### src/rtl/ahb_wrr_output_arbiter.sv
// Weighted round-robin output arbiter for one AHB bus-matrix output stage.
// Each grant carries a NONSEQ credit budget; bursts and locked sequences are never split.
module ahb_wrr_output_arbiter #(
    parameter int NUM_PORTS = 4,
    parameter int PORT_W    = 3,
    parameter int WEIGHT_W  = 4
) (
    input  logic                          HCLK,
    input  logic                          HRESETn,
    input  logic [NUM_PORTS-1:0]          req,
    input  logic [NUM_PORTS*WEIGHT_W-1:0] weight_cfg,
    input  logic                          HREADYM,
    input  logic                          HSELM,
    input  logic [1:0]                    HTRANSM,
    input  logic [2:0]                    HBURSTM,
    input  logic                          HMASTLOCKM,
    output logic [PORT_W-1:0]             addr_in_port,
    output logic                          no_port,
    output logic [WEIGHT_W:0]             credit_remain
);

    localparam logic [1:0] TR_IDLE   = 2'b00;
    localparam logic [1:0] TR_NONSEQ = 2'b10;
    localparam logic [1:0] TR_SEQ    = 2'b11;

    localparam logic [2:0] BU_SINGLE = 3'd0;
    localparam logic [2:0] BU_WRAP8  = 3'd4;
    localparam logic [2:0] BU_INCR8  = 3'd5;
    localparam logic [2:0] BU_WRAP16 = 3'd6;
    localparam logic [2:0] BU_INCR16 = 3'd7;

    localparam logic [WEIGHT_W:0] CREDIT_ONE = (WEIGHT_W+1)'(1);

    logic [3:0]          burst_remain, next_burst_remain;
    logic                burst_hold, next_burst_hold;
    logic                accepted, exhausted;
    logic [WEIGHT_W:0]   next_credit;
    logic [PORT_W:0]     scan_all, scan_other;
    logic [PORT_W-1:0]   next_addr;
    logic                next_no_port;
    logic [WEIGHT_W:0]   next_credit_q;

    // Scans owner+1, owner+2, ... (mod NUM_PORTS) over 'span' ports; MSB of result flags a hit.
    function automatic logic [PORT_W:0] find_next(input logic [NUM_PORTS-1:0] r,
                                                  input logic [PORT_W-1:0]    owner,
                                                  input int                   span);
        logic [PORT_W:0]      res;
        logic [NUM_PORTS-1:0] sh;
        int                   p;
        res = '0;
        for (int k = NUM_PORTS; k >= 1; k--) begin
            p  = (int'(owner) + k) % NUM_PORTS;
            sh = r >> p;
            if (k <= span && sh[0]) begin
                res = {1'b1, PORT_W'(p)};
            end
        end
        return res;
    endfunction

    function automatic logic [WEIGHT_W:0] credit_load(input logic [NUM_PORTS*WEIGHT_W-1:0] w,
                                                      input logic [PORT_W-1:0]             idx);
        logic [NUM_PORTS*WEIGHT_W-1:0] sh;
        sh = w >> (int'(idx) * WEIGHT_W);
        return {1'b0, sh[WEIGHT_W-1:0]} + CREDIT_ONE;
    endfunction

    // Burst tracking: short INCR is treated like a 4-beat burst so it is never split.
    always_comb begin
        next_burst_remain = burst_remain;
        next_burst_hold   = burst_hold;
        if (!HSELM || HTRANSM == TR_IDLE) begin
            next_burst_remain = '0;
            next_burst_hold   = 1'b0;
        end else if (HTRANSM == TR_NONSEQ) begin
            next_burst_hold = 1'b1;
            case (HBURSTM)
                BU_WRAP16, BU_INCR16: next_burst_remain = 4'd14;
                BU_WRAP8,  BU_INCR8:  next_burst_remain = 4'd6;
                BU_SINGLE: begin
                    next_burst_remain = 4'd0;
                    next_burst_hold   = 1'b0;
                end
                default:              next_burst_remain = 4'd2;
            endcase
        end else if (HTRANSM == TR_SEQ) begin
            if (burst_remain == 4'd0) begin
                next_burst_hold = 1'b0;
            end else begin
                next_burst_remain = burst_remain - 4'd1;
            end
        end
    end

    assign accepted    = HSELM && (HTRANSM == TR_NONSEQ) && !no_port;
    assign next_credit = (accepted && credit_remain != '0) ? credit_remain - CREDIT_ONE
                                                           : credit_remain;
    assign exhausted   = (next_credit == '0);

    assign scan_all   = find_next(req, addr_in_port, NUM_PORTS);
    assign scan_other = find_next(req, addr_in_port, NUM_PORTS - 1);

    always_comb begin
        next_addr     = addr_in_port;
        next_no_port  = no_port;
        next_credit_q = next_credit;
        if (HMASTLOCKM || next_burst_hold) begin
            next_credit_q = next_credit;
        end else if (no_port) begin
            if (scan_all[PORT_W]) begin
                next_addr     = scan_all[PORT_W-1:0];
                next_no_port  = 1'b0;
                next_credit_q = credit_load(weight_cfg, scan_all[PORT_W-1:0]);
            end
        end else if (!exhausted && HSELM) begin
            next_credit_q = next_credit;
        end else if (scan_other[PORT_W]) begin
            next_addr     = scan_other[PORT_W-1:0];
            next_credit_q = credit_load(weight_cfg, scan_other[PORT_W-1:0]);
        end else if (HSELM) begin
            next_credit_q = credit_load(weight_cfg, addr_in_port);
        end else begin
            next_no_port  = 1'b1;
            next_credit_q = '0;
        end
    end

    // HREADYM low freezes everything so ownership only changes on transfer boundaries.
    always_ff @(posedge HCLK or negedge HRESETn) begin
        if (!HRESETn) begin
            addr_in_port  <= '0;
            no_port       <= 1'b1;
            credit_remain <= '0;
            burst_remain  <= '0;
            burst_hold    <= 1'b0;
        end else if (HREADYM) begin
            addr_in_port  <= next_addr;
            no_port       <= next_no_port;
            credit_remain <= next_credit_q;
            burst_remain  <= next_burst_remain;
            burst_hold    <= next_burst_hold;
        end
    end

endmodule

### config.mk
export PLATFORM = asap7
export DESIGN_NAME = ahb_wrr_output_arbiter
export DESIGN_NICKNAME = d
export VERILOG_FILES = /design/src/rtl/ahb_wrr_output_arbiter.sv
export SDC_FILE = /design/constraint.sdc
export NUM_CORES = 1
export LEC_CHECK = 0
export ABC_AREA = 1
export ABC_CLOCK_PERIOD_IN_PS = 760
export BUFFER_PORTS_ARGS = -buffer_cell BUFx2_ASAP7_75t_R
export CORE_MARGIN = 1.5
export CORE_UTILIZATION = 45
export CORNER = BC
export DETAILED_ROUTE_END_ITERATION = 10
export GPL_ROUTABILITY_DRIVEN = 0
export GPL_TIMING_DRIVEN = 0
export PLACE_DENSITY = 0.76
export SLEW_MARGIN = 20
export SYNTH_ARGS = -nofsm -noshare
export SYNTH_HDL_FRONTEND = slang
export SYNTH_SLANG_ARGS = --single-unit
### constraint.sdc
# times in ps, capacitances in fF
create_clock -name HCLK -period 760 [get_ports HCLK]
set_clock_uncertainty 10 [all_clocks]
set_input_delay 76 -clock HCLK [delete_from_list [all_inputs] [get_ports HCLK]]
set_output_delay 76 -clock HCLK [all_outputs]
set_load 2 [all_outputs]
==> key figures, run 1 <==
Synthesis
  • Synth Area per Inst: 0.105 um2
  • Flops & latches, synth: 13
  • Simple-gate share of the synthesized area: 0.376
  • Adder-cell area share of the yosys netlist: 0
  • Compound-cell area share of the yosys netlist: 0.324
  • Synth cell types: 35
  • Yosys warns: 1
  • Largest family of logic cells by synthesized area: simple AND/OR/NAND/NOR gates
  • Syn Std Cell Area: 34.0 um2
  • Post-synthesis xor/xnor area fraction: 0.0480
  • Mapped Cells: 323
  • Seq/Total Area, Yosys: 0.145

Clocking
  • Max clock buf depth: 2
  • Number of buffers created by CTS: 3
  • CTS resizes: 0
  • H-tree depth: 1
  • CTS tree: done
  • Setup Fix Bufs, Post-CTS: 0
  • Root Driver: BUFx2
  • Cts hold-fix bufs: 0
  • Clk sinks: 13
  • Clk slew on worst S/H paths: 18 ps
  • Clock latency on the worst-skew pair: 31 ps

Place
  • DP HPWL: 563 um
  • PortBufs: 37

Worst setup path
  • R2R cell count: 16
  • CP max FO: 9
  • Crit end category: flop
  • Critical path launch point type: flop
  • Critical path arrival: 363 ps
  • WS Path Type: reg2reg
  • Req. time, crit path: 767 ps

Drt
  • Post-DR wirelength/cell: 1.46 um
  • First-pass detailed-route iteration total: 3
  • # DRC: 0
  • DR iter-0 viols: 49
  • M3 wire length: 297 um
  • M4 routed WL: 71 um
  • DRT M2 WL: 256 um
  • Vias/cell: 6.10
  • Final WL: 640 um
  • Routed vias: 2671
  • ANT nets after route: 0

Timing
  • Minimum clock period: 356 ps
  • Final period utilization: 0.469
  • Setup TNS: 0 ps
  • RSZ-0062 raised after global routing: no
  • Final hold vios: 0
  • Fmax: 2.81 GHz
  • Max transition margin: 0.739
  • Pins Over Slew Limit: 0
  • Worst Max-Slew Pin Slew: 83.4 ps
  • Setup violators final: 0

Floorplan
  • Starting Density: 0.470
  • Die Width: 11.7 um
  • Rows: 31
  • Die span in y: 11.7 um
  • Ports: 39
  • Core area: 72.3 um2
  • Die area: 137 um2

Finish
  • Multi-input gate area: 25.4 um2
  • Filler cell count: 432
  • N_diodes: 0
  • Fin nets: 407
  • Layout cell share with drive strength beyond 1: 0.279
  • Synth-to-Final Area Change: 15.7%
  • FF+latch area: 4.93 um2

Job
  • Max-cap violations: 0

GRT
  • Pin count of the biggest net entering global routing: 14
  • Vias in the first global route: 2491
  • Gr usage total: 0.0585
  • First-pass GRT wire length: 1100 um
  • Total grt overflow: 0

Run status
  • Run status: complete, no violations

Hold path
  • HP Class: in2async
-- metal layers --
metal  global-route usage  up-vias  share of wire
M7                      0        -              0
M4                 0.0210       14           0.11
M3                  0.111      110           0.46
M6                      0        0              0
M5                0.00965        0          0.023
M1                      -     1122              -
M2                  0.142     1425           0.40
-- placed cells by master, fill, tap and decap left out, types with 5 or more instances in the layout --
cell type / synthesis / routed
AND3x1: 11 / 11
AND2x2: 16 / 16
INVx2: 5 / 5
NAND2x2: 5 / 5
INVx1: 48 / 48
TIEHIx1: 1 / 13
DFFASRHQNx1: 13 / 13
OA21x2: 12 / 12
XOR2x2: 5 / 5
OAI21x1: 27 / 27
NAND2x1: 59 / 59
BUFx2: 2 / 43
AOI21x1: 23 / 23
NOR2x1: 33 / 33
AO21x1: 29 / 29
-- synth_stat cells, drive strengths merged --
cell | count | share of area
OA211 | 1 | 0.0034
AO21 | 29 | 0.075
OAI21 | 27 | 0.093
AOI22 | 1 | 0.0043
INV | 56 | 0.078
BUF | 7 | 0.027
TIELO | 1 | 0.0013
TIEHI | 1 | 0.0013
OA21 | 12 | 0.036
NOR3 | 1 | 0.0086
NAND2 | 64 | 0.17
XNOR2 | 4 | 0.019
NOR2 | 36 | 0.098
OR2 | 1 | 0.0026
NAND3 | 3 | 0.018
AND3 | 12 | 0.031
AO22 | 3 | 0.012
AND4 | 1 | 0.0030
AND2 | 16 | 0.041
AO32 | 2 | 0.0069
XOR2 | 6 | 0.029
AOI21 | 23 | 0.079
DFFASRHQN | 13 | 0.14
AOI211 | 3 | 0.015
-- metrics by stage --
step | setup slack, ps | util | cell area [um2] | std cells | hold slack [ps]
floorplan | 432 | - | 34.5 | 335 | 34.9
global placement | 394 | 0.540 | 39.0 | 434 | 36.9
detailed placement | 392 | 0.540 | 39.0 | 434 | 36.9
CTS | 405 | 0.544 | 39.3 | 438 | 37.3
global route | 388 | 0.544 | 39.3 | 438 | 36.4
finish | 404 | 0.544 | 39.3 | 438 | 36.3
-- kinds of logic after synthesis --
kind of cell              Yosys count
AOI/OAI and AO/OA                 101
xor gates and xnor gates           10
buffers and inverters              63
DFF                                13
other                               2
and+or+nand+nor                   134
-- path summary, 6_finish.rpt --
check                           startpoint               end  slack, ps
setup / recovery           addr_in_port[0]  credit_remain[3]        404
hold / removal                     HRESETn   burst_remain[3]         36
setup reg to reg           addr_in_port[0]  credit_remain[3]        404
hold reg to reg                 burst_hold        burst_hold         37
max in group asynchronous          HRESETn           no_port        678
min in group HCLK               burst_hold        burst_hold         37
-- area by class of cell --
type / count / share of cell area
Buffer: 7 / 0.0237
Clock buffer: 4 / 0.00742
Inverter: 56 / 0.0671
Multi-Input combinational cell: 245 / 0.646
Sequential cell: 13 / 0.125
Tap cell: 62 / 0.0460
Tie cell: 14 / 0.0156
Timing Repair Buffer: 37 / 0.0686
-- registers in the layout (all words and copies together) (netlist names) --
register	count
burst_remain	4
no_port	1
credit_remain	5
burst_hold	1
addr_in_port	2
-- worst max-delay path: stages, from the launching register on --
cell and delay (ps):
DFFASRHQNx1 55, INVx2 26, NAND2x1 14, AOI21x1 16, INVx1 9, NAND2x1 14
OAI21x1 29, AOI21x1 48, INVx4 16, AO21x1 20, NOR2x1 12, NOR2x2 16
INVx2 10, AOI21x1 10, OAI21x1 11, AOI21x1 9, OAI21x1 10
Power of run 1 is left out: the tool's default activity adds up to more than one toggle a clock period on the data nets, which glitch-free logic cannot reach.
==> inputs of run 2 (changes only) <==
Settings changed: ABC_CLOCK_PERIOD_IN_PS 760 to 320, PLACE_DENSITY 0.76 to 0.78.
Clock period 760 ps to 320 ps, I/O delays scaled along.
==> run 2 against run 1 <==
The run now ends with setup timing unresolved. Global-route usage up 0.53 points. Worst setup slack got worse by 410 ps. Hold slack worse by 32 ps. Cell area increased by 7.4%. Core utilization grew 4.0 points. Critical path depth unchanged. Routed wire length is 14% higher. Maximum frequency is 7.9% higher. Clock-buffer cell count stayed put. Critical path type unchanged. Die area stayed put. Sequential share of layout area is 0.86 points lower.
==> key figures, run 2 (same netlist as run 1, synthesis figures left out) <==
Clocking
  • Clock latency on the worst-skew pair: 31 ps (about the same)
  • CTS tree: done (unchanged)
  • Max clock buf depth: 2 (unchanged)
  • H-tree depth: 1 (unchanged)
  • Number of buffers created by CTS: 3 (unchanged)
  • Root Driver: BUFx2 (unchanged)
  • Clk sinks: 13 (unchanged)
  • Clk slew on worst S/H paths: 18 ps (about the same)

Drt
  • First-pass detailed-route iteration total: 3 (unchanged)
  • DR iter-0 viols: 50 (was 49)
  • ANT nets after route: 0 (unchanged)
  • Vias/cell: 6.14 (was 6.10)
  • Post-DR wirelength/cell: 1.58 um (was 1.46 um)
  • Final WL: 731 um (was 640 um)
  • # DRC: 0 (unchanged)
  • Routed vias: 2850 (was 2671)

Finish
  • Top Registers: credit_remain x5, burst_remain x4, addr_in_port x2 (unchanged)
  • Fin nets: 433 (was 407)
  • Most frequent cells in the layout: NAND2x1 (55), INVx1 (47), BUFx2 (44) (was NAND2x1 (59), INVx1 (48), BUFx2 (43))
  • Fin cells: 464 (was 438)
  • Multi-input gate area: 25.8 um2 (was 25.4 um2)
  • Max FFs per register: 5 (unchanged)
  • Filler cell count: 404 (was 432)
  • Final Cell Area: 42.2 um2 (was 39.3 um2)
  • FF+latch area: 4.93 um2 (unchanged)
  • Synth-to-Final Area Change: 24.2% (was 15.7%)
  • Layout cell share with drive strength beyond 1: 0.341 (was 0.279)
  • Largest reg by FF count: credit_remain (unchanged)
  • Most common cell after layout, fill and taps aside: NAND2x1 (unchanged)
  • Layout Utilization: 0.584 (was 0.544)
  • N_diodes: 0 (unchanged)

Run status
  • Failing checks: setup timing
  • Run status: finished, violations left (was complete, no violations)

Worst setup path
  • Crit end category: flop (unchanged)
  • Req. time, crit path: 328 ps (was 767 ps)
  • CP max FO: 7 (was 9)
  • R2R setup slack: -10 ps (was 404 ps)
  • Critical path launch point type: flop (unchanged)
  • Critical path arrival: 338 ps (was 363 ps)
  • WS Path Type: reg2reg (unchanged)
  • R2R cell count: 16 (unchanged)

Floorplan
  • Die span in y: 11.7 um (unchanged)
  • Die area: 137 um2 (unchanged)
  • Starting Density: 0.470 (unchanged)
  • Rows: 31 (unchanged)
  • Ports: 39 (unchanged)
  • Core area: 72.3 um2 (unchanged)
  • Die Width: 11.7 um (unchanged)

Timing
  • RSZ-0062 raised after global routing: yes (was no)
  • Final hold vios: 0 (unchanged)
  • Fmax: 3.03 GHz (was 2.81 GHz)
  • Setup WS post-layout: -10.2 ps (was 404 ps)
  • Minimum clock period: 330 ps (was 356 ps)
  • Setup violators final: 4 (was 0)
  • Worst Max-Slew Pin Slew: 63.0 ps (was 83.4 ps)
  • Pins Over Slew Limit: 0 (unchanged)
  • Final period utilization: 1.03 (was 0.469)
  • Max transition margin: 0.803 (was 0.739)

GRT
  • First-pass GRT wire length: 1180 um (was 1100 um)
  • Total grt overflow: 0 (unchanged)
  • Pin count of the biggest net entering global routing: 14 (unchanged)
  • Vias in the first global route: 2651 (was 2491)
  • Gr usage total: 0.0638 (was 0.0585)

Place
  • DP HPWL: 569 um (was 563 um)
  • Post-DP Area: 39.0 um2 (unchanged)
  • PortBufs: 37 (unchanged)
  • Cell total after placement: 434 (unchanged)

Job
  • Max-cap violations: 0 (unchanged)

Hold path
  • HP Class: in2async (unchanged)
run 2: cell types whose count changed in the layout (fill, tap and decap cells not counted), moves of 2 or more:
cell	before	now
INVx3	1	3
BUFx3	3	23
NAND2x2	5	9
NAND2x1	59	55
BUFx6f	0	4
run 2: worst max-delay path, cell delays in order (launching register included):
cell and delay [ps]:
DFFASRHQNx1 53, BUFx12 25, XOR2x1 20, OAI21x1 16, NAND2x1 20, NOR2x1 12
NAND2x1 15, OAI21x1 21, INVx3 23, NAND2x1 10, NAND2x1 12, NAND2x1 13
NAND2x2 16, NOR3x2 13, OAI21x1 12, AOI21x1 11, OAI21x1 10
run 2: final cells by class:
cell class / count / share of cell area
tap: 62 / 0.0428
inverter: 56 / 0.0635
clock buffer: 4 / 0.00691
buffer: 7 / 0.0228
sequential: 13 / 0.117
timing repair buffer: 63 / 0.122
multi-input combinational: 245 / 0.610
tie: 14 / 0.0145
run 2: path summary, 6_finish.rpt:
path | start | endpoint
worst min register to register | burst_hold | burst_hold
max in group asynchronous | HRESETn | no_port
min in group HCLK | HSELM | no_port
worst max-delay path | addr_in_port[0] | credit_remain[3]
worst min-delay path | HRESETn | burst_remain[3]
worst max register to register | addr_in_port[0] | credit_remain[3]
run 2: what timing repair did:
action,4_1_cts,5_1_grt
hold buffers,1,0
endpoints found under the setup margin,5,5
setup buffers,20,3
resized for setup,10,3
cloned,2,0
pin swaps,20,19
hold endpoints to repair,13,0
run 2: stage by stage:
stage	hold WS, ps	TNS (ps)	setup WS, ps
5_1_grt	4.54	-78.8	-23.7
6_report	4.46	-27.2	-10.2
2_1_floorplan	-3.79	0	0.0718
3_5_place_dp	26.5	-103	-28.1
3_3_place_gp	26.3	-98.1	-26.7
4_1_cts	5.01	-23.2	-9.48
run 2: layer usage:
| metal | global-route usage | routed length, um | vias up |
|---|---|---|---|
| M2 | 0.141 | 275 | 1525 |
| M7 | 0 | 0 | - |
| M3 | 0.135 | 363 | 140 |
| M4 | 0.0181 | 77 | 13 |
| M6 | 0 | 0 | 0 |
| M1 | - | - | 1172 |
| M5 | 0.0124 | 16 | 0 |
Power of run 2 is left out for the same reason.
==> inputs of run 3 (changes only) <==
Settings changed: ABC_CLOCK_PERIOD_IN_PS 320 to 425, CELL_PAD_IN_SITES_DETAIL_PLACEMENT set to 0, CELL_PAD_IN_SITES_GLOBAL_PLACEMENT set to 2, CORE_UTILIZATION 45 to 38, PLACE_DENSITY 0.78 to 0.95.
Clock period 320 ps to 425 ps, I/O delays scaled along.
==> run 3 against run 2 <==
The flow now finishes without violations. Hold slack worse by 2.7 ps. Sequential share of layout area increased by 0.76 points. Die area increased by 14%. Core utilization decreased by 12 points. Final cell count is 4.3% lower. Register-to-register slack improved by 78 ps. Sequential cell count unchanged. Critical path type unchanged.
==> key figures, run 3 (same netlist as run 1, synthesis figures left out) <==
Worst setup path
  • Critical path arrival: 365 ps (was 338 ps)
  • Crit end category: flop (unchanged)
  • WS Path Type: reg2reg (unchanged)
  • Reg2Reg Launch Point: addr_in_port[0] (unchanged)
  • Cell family with the largest share of critical-path delay: compound AO/OA/AOI/OAI gates (was simple AND/OR/NAND/NOR gates)
  • Critical path launch point type: flop (unchanged)
  • R2R cell count: 16 (unchanged)
  • CP max-delay cell: DFFASRHQNx1 (unchanged)
  • Req. time, crit path: 433 ps (was 328 ps)
  • CP max stage delay: 55 ps (was 53 ps)
  • Cell repeated most along the worst path: AOI21x1 (was NAND2x1)
  • CP Buf/Inv Count: 4 (was 2)
  • CP Cell Sequence: INVx2 > NAND2x1 > AOI21x1 > INVx1 > NAND2x1 > OAI21x1 > AOI21x1 > INVx4 > AO21x1 > NOR2x1 > NOR2x2 > INVx2 > AOI21x1 > OAI21x1 > AOI21x1 > OAI21x1 (was BUFx12 > XOR2x1 > OAI21x1 > NAND2x1 > NOR2x1 > NAND2x1 > OAI21x1 > INVx3 > NAND2x1 > NAND2x1 > NAND2x1 > NAND2x2 > NOR3x2 > OAI21x1 > AOI21x1 > OAI21x1)
  • R2R setup slack: 68 ps (was -10 ps)
  • R2r endpoint: credit_remain[3] (unchanged)
  • CP max FO: 9 (was 7)

Drt
  • DR iter-0 viols: 42 (was 50)
  • First-pass detailed-route iteration total: 2 (was 3)
  • Final WL: 690 um (was 731 um)
  • Routed vias: 2640 (was 2850)
  • Post-DR wirelength/cell: 1.55 um (was 1.58 um)
  • Vias/cell: 5.95 (was 6.14)
  • # DRC: 0 (unchanged)
  • ANT nets after route: 0 (unchanged)

Timing
  • Max transition margin: 0.739 (was 0.803)
  • Final hold vios: 0 (unchanged)
  • Final period utilization: 0.840 (was 1.03)
  • RSZ-0062 raised after global routing: no (was yes)
  • Minimum clock period: 357 ps (was 330 ps)
  • Setup violators final: 0 (was 4)
  • Pins Over Slew Limit: 0 (unchanged)
  • Setup TNS: 0 ps (was -27.2 ps)
  • Fmax: 2.80 GHz (was 3.03 GHz)
  • Worst Max-Slew Pin Slew: 83.5 ps (was 63.0 ps)

Floorplan
  • Die area: 155 um2 (was 137 um2)
  • Core area: 86.3 um2 (was 72.3 um2)
  • Rows: 34 (was 31)
  • Die Width: 12.5 um (was 11.7 um)
  • Ports: 39 (unchanged)
  • Starting Density: 0.394 (was 0.470)
  • Die span in y: 12.5 um (was 11.7 um)

GRT
  • Vias in the first global route: 2648 (was 2651)
  • Total grt overflow: 0 (unchanged)
  • First-pass GRT wire length: 1150 um (was 1180 um)
  • Pin count of the biggest net entering global routing: 14 (unchanged)
  • Gr usage total: 0.0561 (was 0.0638)

Finish
  • Max FFs per register: 5 (unchanged)
  • Top Registers: credit_remain x5, burst_remain x4, addr_in_port x2 (unchanged)
  • Most frequent cells in the layout: NAND2x1 (59), INVx1 (48), BUFx2 (42) (was NAND2x1 (55), INVx1 (47), BUFx2 (44))
  • Layout cell share with drive strength beyond 1: 0.279 (was 0.341)
  • Most common cell after layout, fill and taps aside: NAND2x1 (unchanged)
  • FF+latch area: 4.93 um2 (unchanged)
  • Synth-to-Final Area Change: 16.6% (was 24.2%)
  • Multi-input gate area: 25.4 um2 (was 25.8 um2)
  • Filler cell count: 496 (was 404)
  • N_diodes: 0 (unchanged)
  • Largest reg by FF count: credit_remain (unchanged)
  • Fin nets: 407 (was 433)

Clocking
  • Number of buffers created by CTS: 3 (unchanged)
  • H-tree depth: 1 (unchanged)
  • Max clock buf depth: 2 (unchanged)
  • Clock latency on the worst-skew pair: 32 ps (was 31 ps)
  • Setup Fix Bufs, Post-CTS: 0 (was 20)
  • Clk slew on worst S/H paths: 20 ps (was 18 ps)
  • Root Driver: BUFx2 (unchanged)
  • CTS resizes: 0 (was 10)
  • Clk sinks: 13 (unchanged)
  • Cts hold-fix bufs: 0 (was 1)
  • CTS tree: done (unchanged)

Place
  • DP HPWL: 595 um (was 569 um)
  • PortBufs: 37 (unchanged)

Job
  • Max-cap violations: 0 (unchanged)

Run status
  • Run status: complete, no violations (was finished, violations left)

Hold path
  • HP Class: in2async (unchanged)
==> run 3: changes by cell type in the layout (fill, tap and decap cells not counted), sizes merged <==
cell / delta
BUF: -26
==> run 3: through the flow <==
step	hold WS [ps]	worst slack, ps	std cells	util	area [um2]
2_1_floorplan	6.71	104	335	-	34.5
3_3_place_gp	36.7	73.7	440	0.455	39.2
3_5_place_dp	36.4	71.1	440	0.455	39.2
4_1_cts	1.65	68.8	444	0.460	39.7
5_1_grt	0.959	53.9	444	0.460	39.7
6_report	1.77	68.2	444	0.460	39.7
==> run 3: how the worst max path moves through the flow <==
| stage | from | end | slack (ps) | cells past startpoint |
|---|---|---|---|---|
| after detailed placement | addr_in_port[0] | credit_remain[4] | 71 | 16 |
| after CTS | addr_in_port[0] | credit_remain[3] | 69 | 16 |
| after global routing | addr_in_port[0] | credit_remain[3] | 54 | 16 |
| after global placement | addr_in_port[0] | credit_remain[4] | 74 | 16 |
| final | addr_in_port[0] | credit_remain[3] | 68 | 16 |
| after floorplan | addr_in_port[0] | credit_remain[4] | 104 | 16 |
==> run 3: final cells by class <==
cell class                 count  share of cell area
tie                           14              0.0154
clock buffer                   4              0.0114
inverter                      56              0.0665
timing repair buffer          37              0.0680
sequential                    13               0.124
multi-input combinational    245               0.641
tap                           68              0.0500
buffer                         7              0.0235
==> run 3: routing by layer <==
metal | track usage | wire length (um) | vias up
M5 | 0.0134 | 21 | 0
M4 | 0.0177 | 63 | 16
M6 | 0 | 0 | 0
M1 | - | - | 1122
M2 | 0.124 | 278 | 1410
M3 | 0.116 | 326 | 92
M7 | 0 | 0 | -
==> run 3: worst register-to-register path: cells and delay by family (launching register included) <==
kind | cells | stage delay [ps]
flip-flops | 1 | 55
AO/OA/AOI/OAI | 8 | 156
buffers and inverters | 4 | 66
AND/OR/NAND/NOR | 4 | 56
Power of run 3 is left out for the same reason.
